### src/rtl/dti_s_if.sv
// rtl/dti_s_if.sv - DTI stream interface: data/valid/ready with producer and consumer views
interface dti_s_if #(
  parameter int DTI_DATA_WIDTH = 8
);
  logic [DTI_DATA_WIDTH-1:0] data;
  logic                      valid;
  logic                      ready;

  modport producer (output data, output valid, input ready);
  modport consumer (input data, input valid, output ready);
endinterface

### src/rtl/dti_rr_arb.sv
// rtl/dti_rr_arb.sv - N-way round-robin lock-until-transfer arbiter onto one DTI stream, index prepended
// Optional one-entry output register: DTI_RR_ARB_OUT_REG_EN
module dti_rr_arb #(
  parameter  int N     = 4,
  parameter  int W_DIN = 16,
  localparam int IDXW  = $clog2(N)
) (
  input  logic               clk,
  input  logic               rst,
  input  logic [N*W_DIN-1:0] din_data,
  input  logic [N-1:0]       din_valid,
  output logic [N-1:0]       din_ready,
  dti_s_if.producer          dout,
  output logic [IDXW-1:0]    grant_idx,
  output logic               busy
);

  typedef enum logic {IDLE, LOCK} state_t;

  state_t            state;
  logic [IDXW-1:0]   ptr;
  logic [W_DIN-1:0]  din_word [N];
  logic [W_DIN-1:0]  sel_word;
  logic [N-1:0]      grant_oh;
  logic [IDXW:0]     pick_idle;
  logic [IDXW:0]     pick_next;
  logic              ready_term;
  logic              xfer;

  // Returns {found, index} of the first set bit scanning start, start+1, ... modulo N.
  function automatic logic [IDXW:0] rr_pick(input logic [N-1:0] req, input logic [IDXW-1:0] start);
    logic            found;
    logic [IDXW-1:0] win;
    logic [IDXW:0]   sum;
    logic [IDXW-1:0] idx;
    found = 1'b0;
    win   = '0;
    for (int k = 0; k < N; k++) begin
      sum = {1'b0, start} + (IDXW+1)'(k);
      if (sum >= (IDXW+1)'(N)) sum = sum - (IDXW+1)'(N);
      idx = sum[IDXW-1:0];
      if (!found && req[idx]) begin
        found = 1'b1;
        win   = idx;
      end
    end
    return {found, win};
  endfunction

  function automatic logic [IDXW-1:0] after(input logic [IDXW-1:0] w);
    return (w == IDXW'(N-1)) ? '0 : w + 1'b1;
  endfunction

  always_comb begin
    for (int i = 0; i < N; i++) din_word[i] = din_data[i*W_DIN +: W_DIN];
  end

  always_comb begin
    grant_oh            = '0;
    grant_oh[grant_idx] = 1'b1;
  end

  assign sel_word  = din_word[grant_idx];
  // The requester being served is masked so it can never win twice in a row.
  assign pick_idle = rr_pick(din_valid, ptr);
  assign pick_next = rr_pick(din_valid & ~grant_oh, ptr);

  assign xfer      = (state == LOCK) && din_valid[grant_idx] && ready_term;
  assign din_ready = (!rst && state == LOCK && ready_term) ? grant_oh : '0;
  assign busy      = (state == LOCK);

  always_ff @(posedge clk) begin
    if (rst) begin
      state     <= IDLE;
      ptr       <= '0;
      grant_idx <= '0;
    end else begin
      case (state)
        IDLE: begin
          if (pick_idle[IDXW]) begin
            state     <= LOCK;
            grant_idx <= pick_idle[IDXW-1:0];
            ptr       <= after(pick_idle[IDXW-1:0]);
          end
        end
        LOCK: begin
          // A dropped valid without a transfer keeps the lock; only a transfer re-arbitrates.
          if (xfer) begin
            if (pick_next[IDXW]) begin
              grant_idx <= pick_next[IDXW-1:0];
              ptr       <= after(pick_next[IDXW-1:0]);
            end else begin
              state <= IDLE;
            end
          end
        end
        default: state <= IDLE;
      endcase
    end
  end

`ifdef DTI_RR_ARB_OUT_REG_EN
  logic                  out_valid;
  logic [IDXW+W_DIN-1:0] out_data;

  // Slot accepts a new word when empty or when it is draining this cycle.
  assign ready_term = !out_valid || dout.ready;

  always_ff @(posedge clk) begin
    if (rst) begin
      out_valid <= 1'b0;
      out_data  <= '0;
    end else if (xfer) begin
      out_valid <= 1'b1;
      out_data  <= {grant_idx, sel_word};
    end else if (dout.ready) begin
      out_valid <= 1'b0;
    end
  end

  assign dout.valid = out_valid && !rst;
  assign dout.data  = out_data;
`else
  assign ready_term = dout.ready;
  assign dout.valid = !rst && (state == LOCK) && din_valid[grant_idx];
  assign dout.data  = {grant_idx, sel_word};
`endif

endmodule

### src/flat_wrapper.sv
// flat-port wrapper written by rule: the top's interface ports become plain ports
module dti_rr_arb_flat 
#(
  parameter  int N     = 4,
  parameter  int W_DIN = 16,
  localparam int IDXW  = $clog2(N)
)
  (clk, rst, din_data, din_valid, din_ready, grant_idx, busy, dout_data, dout_valid, dout_ready);
  dti_s_if #(.DTI_DATA_WIDTH((($clog2(N)) + W_DIN))) dout_i ();
  input  logic clk;
  input  logic rst;
  input  logic [N*W_DIN-1:0] din_data;
  input  logic [N-1:0] din_valid;
  output logic [N-1:0] din_ready;
  output logic [IDXW-1:0] grant_idx;
  output logic busy;
  output wire logic [$bits(dout_i.data)-1:0] dout_data;
  output wire logic [$bits(dout_i.valid)-1:0] dout_valid;
  input wire logic [$bits(dout_i.ready)-1:0] dout_ready;
  assign dout_data = dout_i.data;
  assign dout_valid = dout_i.valid;
  assign dout_i.ready = dout_ready;
  dti_rr_arb #(.N(N), .W_DIN(W_DIN)) u_core (.clk(clk), .rst(rst), .din_data(din_data), .din_valid(din_valid), .din_ready(din_ready), .dout(dout_i), .grant_idx(grant_idx), .busy(busy));
endmodule
### config.mk
export PLATFORM = ihp-sg13g2
export DESIGN_NAME = dti_rr_arb_flat
export DESIGN_NICKNAME = d
export VERILOG_FILES = /design/src/rtl/dti_s_if.sv /design/src/rtl/dti_rr_arb.sv /design/src/flat_wrapper.sv
export SDC_FILE = /design/constraint.sdc
export NUM_CORES = 1
export LEC_CHECK = 0
export BUFFER_PORTS_ARGS = -buffer_cell sg13g2_buf_2
export CAP_MARGIN = 15
export CORE_MARGIN = 20
export CORE_UTILIZATION = 46
export CTS_CLUSTER_DIAMETER = 120
export CTS_CLUSTER_SIZE = 4
export DETAILED_ROUTE_END_ITERATION = 6
export PLACE_DENSITY = 0.95
export SYNTH_ARGS = -nofsm -noshare
export SYNTH_HDL_FRONTEND = slang
export SYNTH_SLANG_ARGS = --single-unit
### constraint.sdc
create_clock -name clk -period 2.45 [get_ports clk]
set_input_delay 0.245 -clock clk [delete_from_list [all_inputs] [get_ports clk]]
set_output_delay 0.245 -clock clk [all_outputs]
set_load 0.02 [all_outputs]
==> metrics.csv, run 1 <==
metric;value;unit
area_growth;45.1;%
dr.pass1.iters;4;
min_from;rst;
start_util;49.5;%
period_minus_slack;1.82;ns
min_path_cells;2;
crit_path_max_fanout;8;
ys_seq_elements;5;
vias_per_cell;6.08;
setup-tns-final;0;ns
cts_inserted_buffers;3;
hold_end;u_core.grant_idx[0];
routabilityCongestion;0.601;
cts_sinks;5;
grt_max_degree;9;
grt_usage;8.83;%
core;0.00386;sq mm
numPortBuffers;96;
synthDistinctLibCells;27;
via_count;1387;
drt_iter0_markers;74;
critPathKind;register to output pin;
reg2reg_depth;8;
cp.required;2.20;ns
design_area;0.00277;sq mm
wire_per_inst;31.0;microns
yosysMostFrequentCell;mux4_1;
power_density;179;mW/mm^2
io_pins;97;
critPathCaptureType;output pin;
postCtsSetupRepairBufs;0;
finalWirelength;7070;microns
r2r_start;u_core.grant_idx[1];
drive_gt1_share;43.4;%
synth_commonest_cells;mux4_1, nor2_1, inv_1, nand2b_1, a21oi_1;
grt_pass1_vias;1346;
final_net_count;300;
hold_viol_final;0;
status;complete, no violations;
cts_tree;done;
ant_nets;0;
cts_root_buf;buf_2;
die_x;104;microns
insertion_delay;0.15;ns
diodes;0;
synth_top_cell_area_share;33.9;%
ys.flop_type;dfrbpq_1;
cap_violations;0;
cp-start-kind;register;
final_core_util;71.9;%
drv_fanout;0;
avgSynthCellArea;15.3;sq um
grt_overflow;0;
r2r_end;u_core.grant_idx[0];
synth.area.top_cells;mux4_1, dfrbpq_1, nand2b_1;
drc_errors;0;
p_leak;88.4;nW
synth_warnings;1;
setup_viol;0;
nWellTaps;0;
syn_area;0.00191;sq mm
fmax;549;MHz
path_clk_slew;0.04;ns
clock_skew;0.00310;ns
post-route-period-util;74.4;%
worstMarginPinSlew;0.353;ns
die-area;0.0109;sq mm
vdd_drop_max;2930;uV
finalPower;0.498;mW
dpl_cell_area;0.00274;sq mm
rsz0062_at_grt;no;
cts_buffer_depth;2;
cp.arrival;1.58;ns
dp_hpwl;6260;microns
syn_inst;125;
dieHeight;104;microns
maxSlewHeadroom;85.9;%
antenna_found_initial;0;
r2r_setup_slack;0.87;ns
synth_area_leader_cell;mux4_1;
grt_pass1_wl;10100;microns
cts_max_level;1;
yosysSeqAreaShare;12.8;%
n_fill_cell;187;
hold_path.class;primary input to register;
hold_buffers;0;
num_rows;16;
final_max_slew_viol_count;0;
cts_resized;0;
[placed cells by master (no fill, tap or decap)]
cell type / synthesis / layout
a21o_1: 5 / 5
a21oi_1: 8 / 8
a221oi_1: 5 / 5
a22oi_1: 3 / 3
and2_1: 5 / 5
and3_1: 3 / 3
buf_1: 5 / 11
buf_2: 1 / 99
dfrbpq_1: 5 / 5
inv_1: 9 / 10
mux2_1: 3 / 3
mux4_1: 17 / 17
nand2_1: 7 / 7
nand2b_1: 9 / 9
nand3_1: 3 / 3
nand4_1: 2 / 2
nor2_1: 11 / 11
nor2b_1: 2 / 2
nor3_1: 3 / 3
nor4_1: 1 / 1
o21ai_1: 7 / 7
or2_1: 1 / 1
or4_1: 2 / 2
tiehi: 1 / 5
xor2_1: 1 / 1
[stage by stage]
step / hold slack, ns / setup WS, ns / cells
6_report: 0.252 / 0.627 / 228
5_1_grt: 0.239 / 0.493 / 228
4_1_cts: 0.242 / 0.623 / 228
3_5_place_dp: 0.358 / 0.800 / 224
3_3_place_gp: 0.348 / 0.877 / 224
2_1_floorplan: 0.298 / 1.15 / 129
[metal layers]
metal | routed length (microns) | vias up | global-route usage, %
Metal1 | - | 691 | -
Metal2 | 4280 | 655 | 27.2
Metal3 | 2550 | 41 | 10.4
Metal4 | 236 | 0 | 0
Metal5 | 0 | - | 0
[logic make-up (layout without fill, tap and decap cells)]
kind of cell              Yosys count  count (layout)  synth area share [%]
xor gates and xnor gates            1               1                 0.759
muxes                              20              20                  36.7
AOI/OAI and AO/OA                  28              28                  15.9
buffers and inverters              21             120                  10.4
other                               1               5                 0.380
DFF                                 5               5                  12.8
and+or+nand+nor                    49              49                  23.0
[flip-flops by register name, indices dropped and copies added (netlist names)]
signal,count
u_core.grant_idx,2
u_core.ptr,2
u_core.busy,1
[worst max-delay path, stage by stage (launching register included)]
cell and delay (ns):
dfrbpq_1 0.25, buf_1 0.14, buf_1 0.21, buf_1 0.35, buf_1 0.20, mux4_1 0.16, buf_2 0.11
[how the worst max path moves through the flow]
stage                   startpoint            end  slack [ns]  depth (start not counted)
2_1_floorplan  u_core.grant_idx[1]   dout_data[0]        1.15                          4
3_3_place_gp   u_core.grant_idx[0]  dout_data[10]        0.88                          6
3_5_place_dp   u_core.grant_idx[0]   dout_data[0]        0.80                          6
4_1_cts        u_core.grant_idx[0]   dout_data[0]        0.62                          6
5_1_grt        u_core.grant_idx[0]   dout_data[0]        0.49                          6
6_report       u_core.grant_idx[0]   dout_data[0]        0.63                          6
[area by class of cell]
type	count	area [sq um]	share of cell area (%)
clock buffer	3	27.2	0.981
clock inverter	1	5.44	0.196
inverter	9	49.0	1.77
multi-input combinational	98	1460	52.6
sequential	5	245	8.83
tie	5	36.3	1.31
timing repair buffer	107	951	34.3
[power breakdown]
part           internal, mW  switching (mW)
registers             0.122          0.0102
logic                 0.166           0.150
clock network        0.0253          0.0237
total                 0.314           0.184
(Power assumes the default switching activity.)
==> run 2, diff against run 1 <==
ABC_AREA = 1   (was not set)
CORE_UTILIZATION = 39   (was 46)
PLACE_DENSITY = 0.86   (was 0.95)
clock period = 1.5 ns   (was 2.45 ns; I/O delays follow)
==> run 2 against run 1 <==
Clock skew down 0.0027 ns. Global-route usage down 0.97 points. Routed wire length up 4.2%. Critical endpoint is now dout_data[9]. Sequential share of layout area fell by 0.48 points.
==> metrics.csv, run 2 <==
metric;value;unit;change
design_area;0.00298;sq mm;+7.3%
rsz0062_at_grt;yes;;
hold_viol_final;0;;unchanged
drive_gt1_share;38.9;%;-4.5 points
vias_per_cell;5.50;;-9.7%
via_count;1753;;+26%
die_x;112;microns;+6.9%
syn_area;0.00200;sq mm;+4.6%
cp.arrival;1.24;ns;-0.34 ns
status;complete, no violations;;
power_density;803;mW/mm^2;+350%
start_util;41.4;%;-8.1 points
vdd_drop_max;14000;uV;+380%
layout_commonest_cell;buf_2;;
cts_buffer_depth;2;;unchanged
p_sw;1.32;mW;+620%
fmax;720;MHz;
synth.area.top_cells;nand2_1, a22oi_1, dfrbpq_1;;
dieHeight;112;microns;+6.9%
synth_top_cell_area_share;23.6;%;-10 points
cap_violations;0;;unchanged
cts_root_buf;buf_4;;
cp.required;1.35;ns;-0.85 ns
hold_path.class;primary input to register;;
avgSynthCellArea;9.48;sq um;-38%
post-route-period-util;92.7;%;
drc_errors;0;;unchanged
synth_commonest_cells;nand2_1, a22oi_1, nor2_1;;
grt_overflow;0;;unchanged
dr.pass1.iters;4;;unchanged
diodes;0;;unchanged
p_int;1.07;mW;+240%
synth_area_leader_cell;nand2_1;;
critPathKind;register to output pin;;
nWellTaps;0;;unchanged
setup_viol;0;;unchanged
worstMarginPinSlew;0.240;ns;-0.113 ns
ant_nets;0;;unchanged
yosysSeqAreaShare;12.2;%;-0.56 points
maxSlewHeadroom;90.4;%;+4.5 points
yosysMostFrequentCell;nand2_1;;
grt_usage;7.85;%;-0.97 points
cts_max_level;1;;unchanged
cts_tree;done;;
p_leak;132;nW;+49%
io_pins;97;;unchanged
core;0.00483;sq mm;+25%
dp_hpwl;6580;microns;+5.1%
dpl_cell_area;0.00292;sq mm;+6.4%
synth_warnings;1;;unchanged
layout_common_cells;buf_2, nand2_1, a22oi_1;;
grt_pass1_wl;10900;microns;+7.6%
area_growth;48.7;%;
routabilityCongestion;0.627;;+4.3%
wire_per_inst;23.1;microns;-26%
path_clk_slew;0.03;ns;about the same
synthDistinctLibCells;23;;-15%
hold_slack;0.151;ns;-0.101 ns
die-area;0.0125;sq mm;+14%
antenna_found_initial;0;;unchanged
combPwrFrac;81.9;%;+18 points
period_minus_slack;1.39;ns;
grt_pass1_vias;1691;;+26%
crit_path_max_fanout;7;;-1
cts_sinks;5;;unchanged
ys_seq_elements;5;;unchanged
final_max_slew_viol_count;0;;unchanged
critPathCaptureType;output pin;;
syn_inst;211;;+69%
clock_skew;0.000394;ns;-0.00271 ns
ys.flop_type;dfrbpq_1;;
finalWirelength;7360;microns;+4.2%
pwr-share-seq;13.6;%;-13 points
final_net_count;391;;+30%
drt_iter0_markers;60;;-19%
num_rows;18;;+2
insertion_delay;0.15;ns;about the same
cts_inserted_buffers;3;;unchanged
p_sw_share;55.4;%;+18 points
p_clk_share;4.6;%;-5.2 points
numPortBuffers;96;;unchanged
grt_max_degree;9;;unchanged
drv_fanout;0;;unchanged
cp-start-kind;register;;
[run 2: final cells by class]
cell class	instances	area (sq um)
inverter	18	111
fill	291	1860
tie	5	36.3
clock buffer	3	43.5
timing repair buffer	109	967
multi-input combinational	178	1560
sequential	5	249
clock inverter	1	5.44
[run 2: power by group through the flow]
stage               clock, mW  combinational [mW]  sequential [mW]
global route            0.121                2.17            0.331
finish                  0.109                1.96            0.324
floorplan                   0                1.34            0.314
global placement            0                1.90            0.315
CTS                     0.111                1.94            0.316
detailed placement          0                1.93            0.318
[run 2: worst paths after layout]
| kind | start | end | slack [ns] | cells after the start |
|---|---|---|---|---|
| max reg2reg | u_core.grant_idx[1] | u_core.ptr[1] | 0.13 | 13 |
| max | u_core.grant_idx[1] | dout_data[9] | 0.11 | 7 |
| min reg2reg | u_core.grant_idx[0] | u_core.grant_idx[0] | 0.36 | 2 |
| min | rst | u_core.grant_idx[0] | 0.15 | 2 |
[run 2: critical path: stages, from the launching register on]
cell,delay [ns]
dfrbpq_1,0.27
nand2_1,0.19
inv_2,0.05
buf_1,0.14
buf_1,0.18
a22oi_1,0.09
nand2_1,0.06
buf_2,0.11
[run 2: kinds of logic (layout without fill, tap and decap cells)]
kind of cell              count (synthesis)  after routing  synth area share [%]
buffers and inverters                    27            131                  9.62
AOI/OAI and AO/OA                        50             50                  26.0
DFF                                       5              5                  12.2
other                                     1              5                 0.363
and+or+nand+nor                         127            127                  51.1
xor gates and xnor gates                  1              1                 0.726
[run 2: per-stage QoR]
stage	TNS (ns)	power [mW]	util, %	setup slack, ns	std cells
after floorplan	0	1.65	-	0.264	215
after global placement	0	2.22	60.3	0.134	315
after detailed placement	0	2.25	60.3	0.108	315
after CTS	0	2.37	61.3	0.0965	319
after global routing	-0.0112	2.62	61.6	-0.00656	319
final	0	2.39	61.6	0.110	319
[run 2: what timing repair did]
item                                    4_1_cts  5_1_grt
endpoints found under the setup margin        0        4
hold buffers                                  0        0
setup buffers                                 0        0
resized for setup                             0        4
[run 2: routing by layer]
layer / part of all wire (%) / GRT usage (%) / vias up / wire [microns]
Metal5: 0 / 0 / - / 0
Metal4: 2.7 / 0.117 / 0 / 198
Metal3: 54 / 14.2 / 40 / 3950
Metal2: 44 / 17.5 / 784 / 3220
Metal1: - / - / 929 / -
==> run 3, diff against run 2 <==
clock period = 1.2 ns   (was 1.5 ns; I/O delays follow)
==> run 3 against run 2 <==
The flow now finishes with violations (setup timing). Flip-flop and latch count unchanged. Power increased by 70%. Non-clock buffer count grew 51. Final area up 25%. Worst setup slack got worse by 0.18 ns. Clock power rose by 39%. Via count rose by 19%. Largest cell class unchanged.
==> metrics.csv, run 3 (same netlist as run 2, synthesis figures left out) <==
metric;value;unit;change
status;complete, but fails checks;;
violations;setup timing;;
power_density;1100;mW/mm^2;+36%
io_pins;97;;unchanged
preCtsSetupSlack;-0.137;ns;-0.245 ns
die_x;112;microns;unchanged
cts_tree;done;;
hold_path.class;primary input to register;;
finalPower;4.06;mW;+70%
grt_max_degree;9;;unchanged
cp.arrival;1.32;ns;+0.08 ns
drive_gt1_share;47.0;%;+8.2 points
rsz0062_at_grt;yes;;
layout_commonest_cell;buf_2;;
critPathCaptureType;register;;
ant_nets;0;;unchanged
numPortBuffers;96;;unchanged
insertion_delay;0.17;ns;+0.02 ns
p_leak;107;nW;-19%
die-area;0.0125;sq mm;unchanged
fmax;788;MHz;
setup_ws;-0.0693;ns;-0.179 ns
antenna_found_initial;0;;unchanged
diodes;0;;unchanged
drv_fanout;0;;unchanged
final_max_slew_viol_count;0;;unchanged
cp.required;1.25;ns;-0.10 ns
r2r_setup_slack;-0.07;ns;-0.20 ns
hold_viol_final;0;;unchanged
cpPeakStageDelay;0.21;ns;-0.06 ns
via_count;2087;;+19%
final_core_util;76.7;%;+15 points
cts_inserted_buffers;3;;unchanged
start_util;41.4;%;unchanged
cpMaxStageDelayCell;dfrbpq_2;;
clock_skew;0.00660;ns;+0.00620 ns
worstMarginPinSlew;0.226;ns;-0.0138 ns
grt_pass1_vias;1882;;+11%
final_net_count;442;;+13%
cts_sinks;5;;unchanged
area_growth;85.1;%;
cts_max_level;1;;unchanged
layout_common_cells;buf_2, nand2_1, buf_1;;
crit_path_max_fanout;4;;-3
maxSlewHeadroom;91.0;%;+0.55 points
core;0.00483;sq mm;unchanged
finalWirelength;8790;microns;+19%
nWellTaps;0;;unchanged
vdd_drop_max;11900;uV;-15%
cap_violations;0;;unchanged
grt_pass1_wl;12000;microns;+11%
routabilityCongestion;0.611;;-2.6%
vias_per_cell;5.64;;+2.6%
dp_hpwl;6730;microns;+2.2%
grt_overflow;0;;unchanged
cp-start-kind;register;;
critPathKind;register to register;;
drc_errors;0;;unchanged
wire_per_inst;23.8;microns;+2.9%
path_clk_slew;0.04;ns;about the same
crit_chain;buf_1 -> nor2_2 -> nor3_2 -> nor2_2 -> nand2_2 -> buf_1 -> nand2_1 -> nand2_1 -> nand2_1 -> nand3_1 -> nand2_1 -> nor2_2 -> nor2_2 -> nor2b_2;;
cts_buffer_depth;2;;unchanged
dieHeight;112;microns;unchanged
n_fill_cell;223;;-23%
grt_usage;8.66;%;+0.80 points
drt_iter0_markers;177;;+200%
period_minus_slack;1.27;ns;
post-route-period-util;106;%;
hold_slack;0.117;ns;-0.0339 ns
dr.pass1.iters;4;;unchanged
cts_root_buf;buf_4;;
num_rows;18;;unchanged
setup_viol;19;;+19
[run 3: cell types whose count changed in the layout (fill, tap and decap cells not counted), moves of 7 or more]
cell and change:
buf_8 +9, nor2_2 +8, buf_1 +33, buf_2 +7
nor2_1 -8, nand2_1 -15, nand2_2 +15
[run 3: final timing paths]
path | from | end | cells past startpoint
setup reg to reg | u_core.grant_idx[0] | u_core.ptr[1] | 14
hold reg to reg | u_core.busy | u_core.busy | 2
setup / recovery | u_core.grant_idx[0] | u_core.ptr[1] | 14
hold / removal | rst | u_core.busy | 2
[run 3: metal layers]
layer	wire length, microns	GRT usage (%)	vias up
Metal2	4000	20.7	950
Metal5	0	0	-
Metal3	4240	14.7	103
Metal4	551	0	0
Metal1	-	-	1034
[run 3: power breakdown]
| group | switching (mW) | total, mW | internal (mW) |
|---|---|---|---|
| Combinational | 1.92 | 3.52 | 1.60 |
| Clock | 0.0573 | 0.151 | 0.0937 |
| Sequential | 0.0618 | 0.389 | 0.328 |
[run 3: repair_timing]
item                                    in CTS  in global routing
pin swaps                                   15                 21
setup buffers                                9                 13
hold buffers                                 0                  0
endpoints found under the setup margin      22                 22
gates cloned                                 0                  0
gates resized for setup                     35                 39
[run 3: critical path: cells and delay by family, from the launching register on]
family	cells	cell delay, ns
AND/OR/NAND/NOR	12	0.80
buffers and inverters	2	0.16
flip-flops	1	0.21
[run 3: cell type report]
type	count	area [sq um]	share of cell area [%]
clock buffer	3	43.5	1.18
tie	5	36.3	0.979
multi-input combinational	178	1670	45.2
timing repair buffer	160	1570	42.5
clock inverter	1	5.44	0.147
inverter	18	122	3.28
sequential	5	252	6.81
[run 3: stage by stage]
step	instance area (sq um)	setup TNS [ns]	std cells
3_5_place_dp	3140	-0.468	345
3_3_place_gp	3140	-0.245	345
5_1_grt	3710	-2.09	370
6_report	3710	-0.588	370
4_1_cts	3380	-0.0624	358
2_1_floorplan	2030	0	215
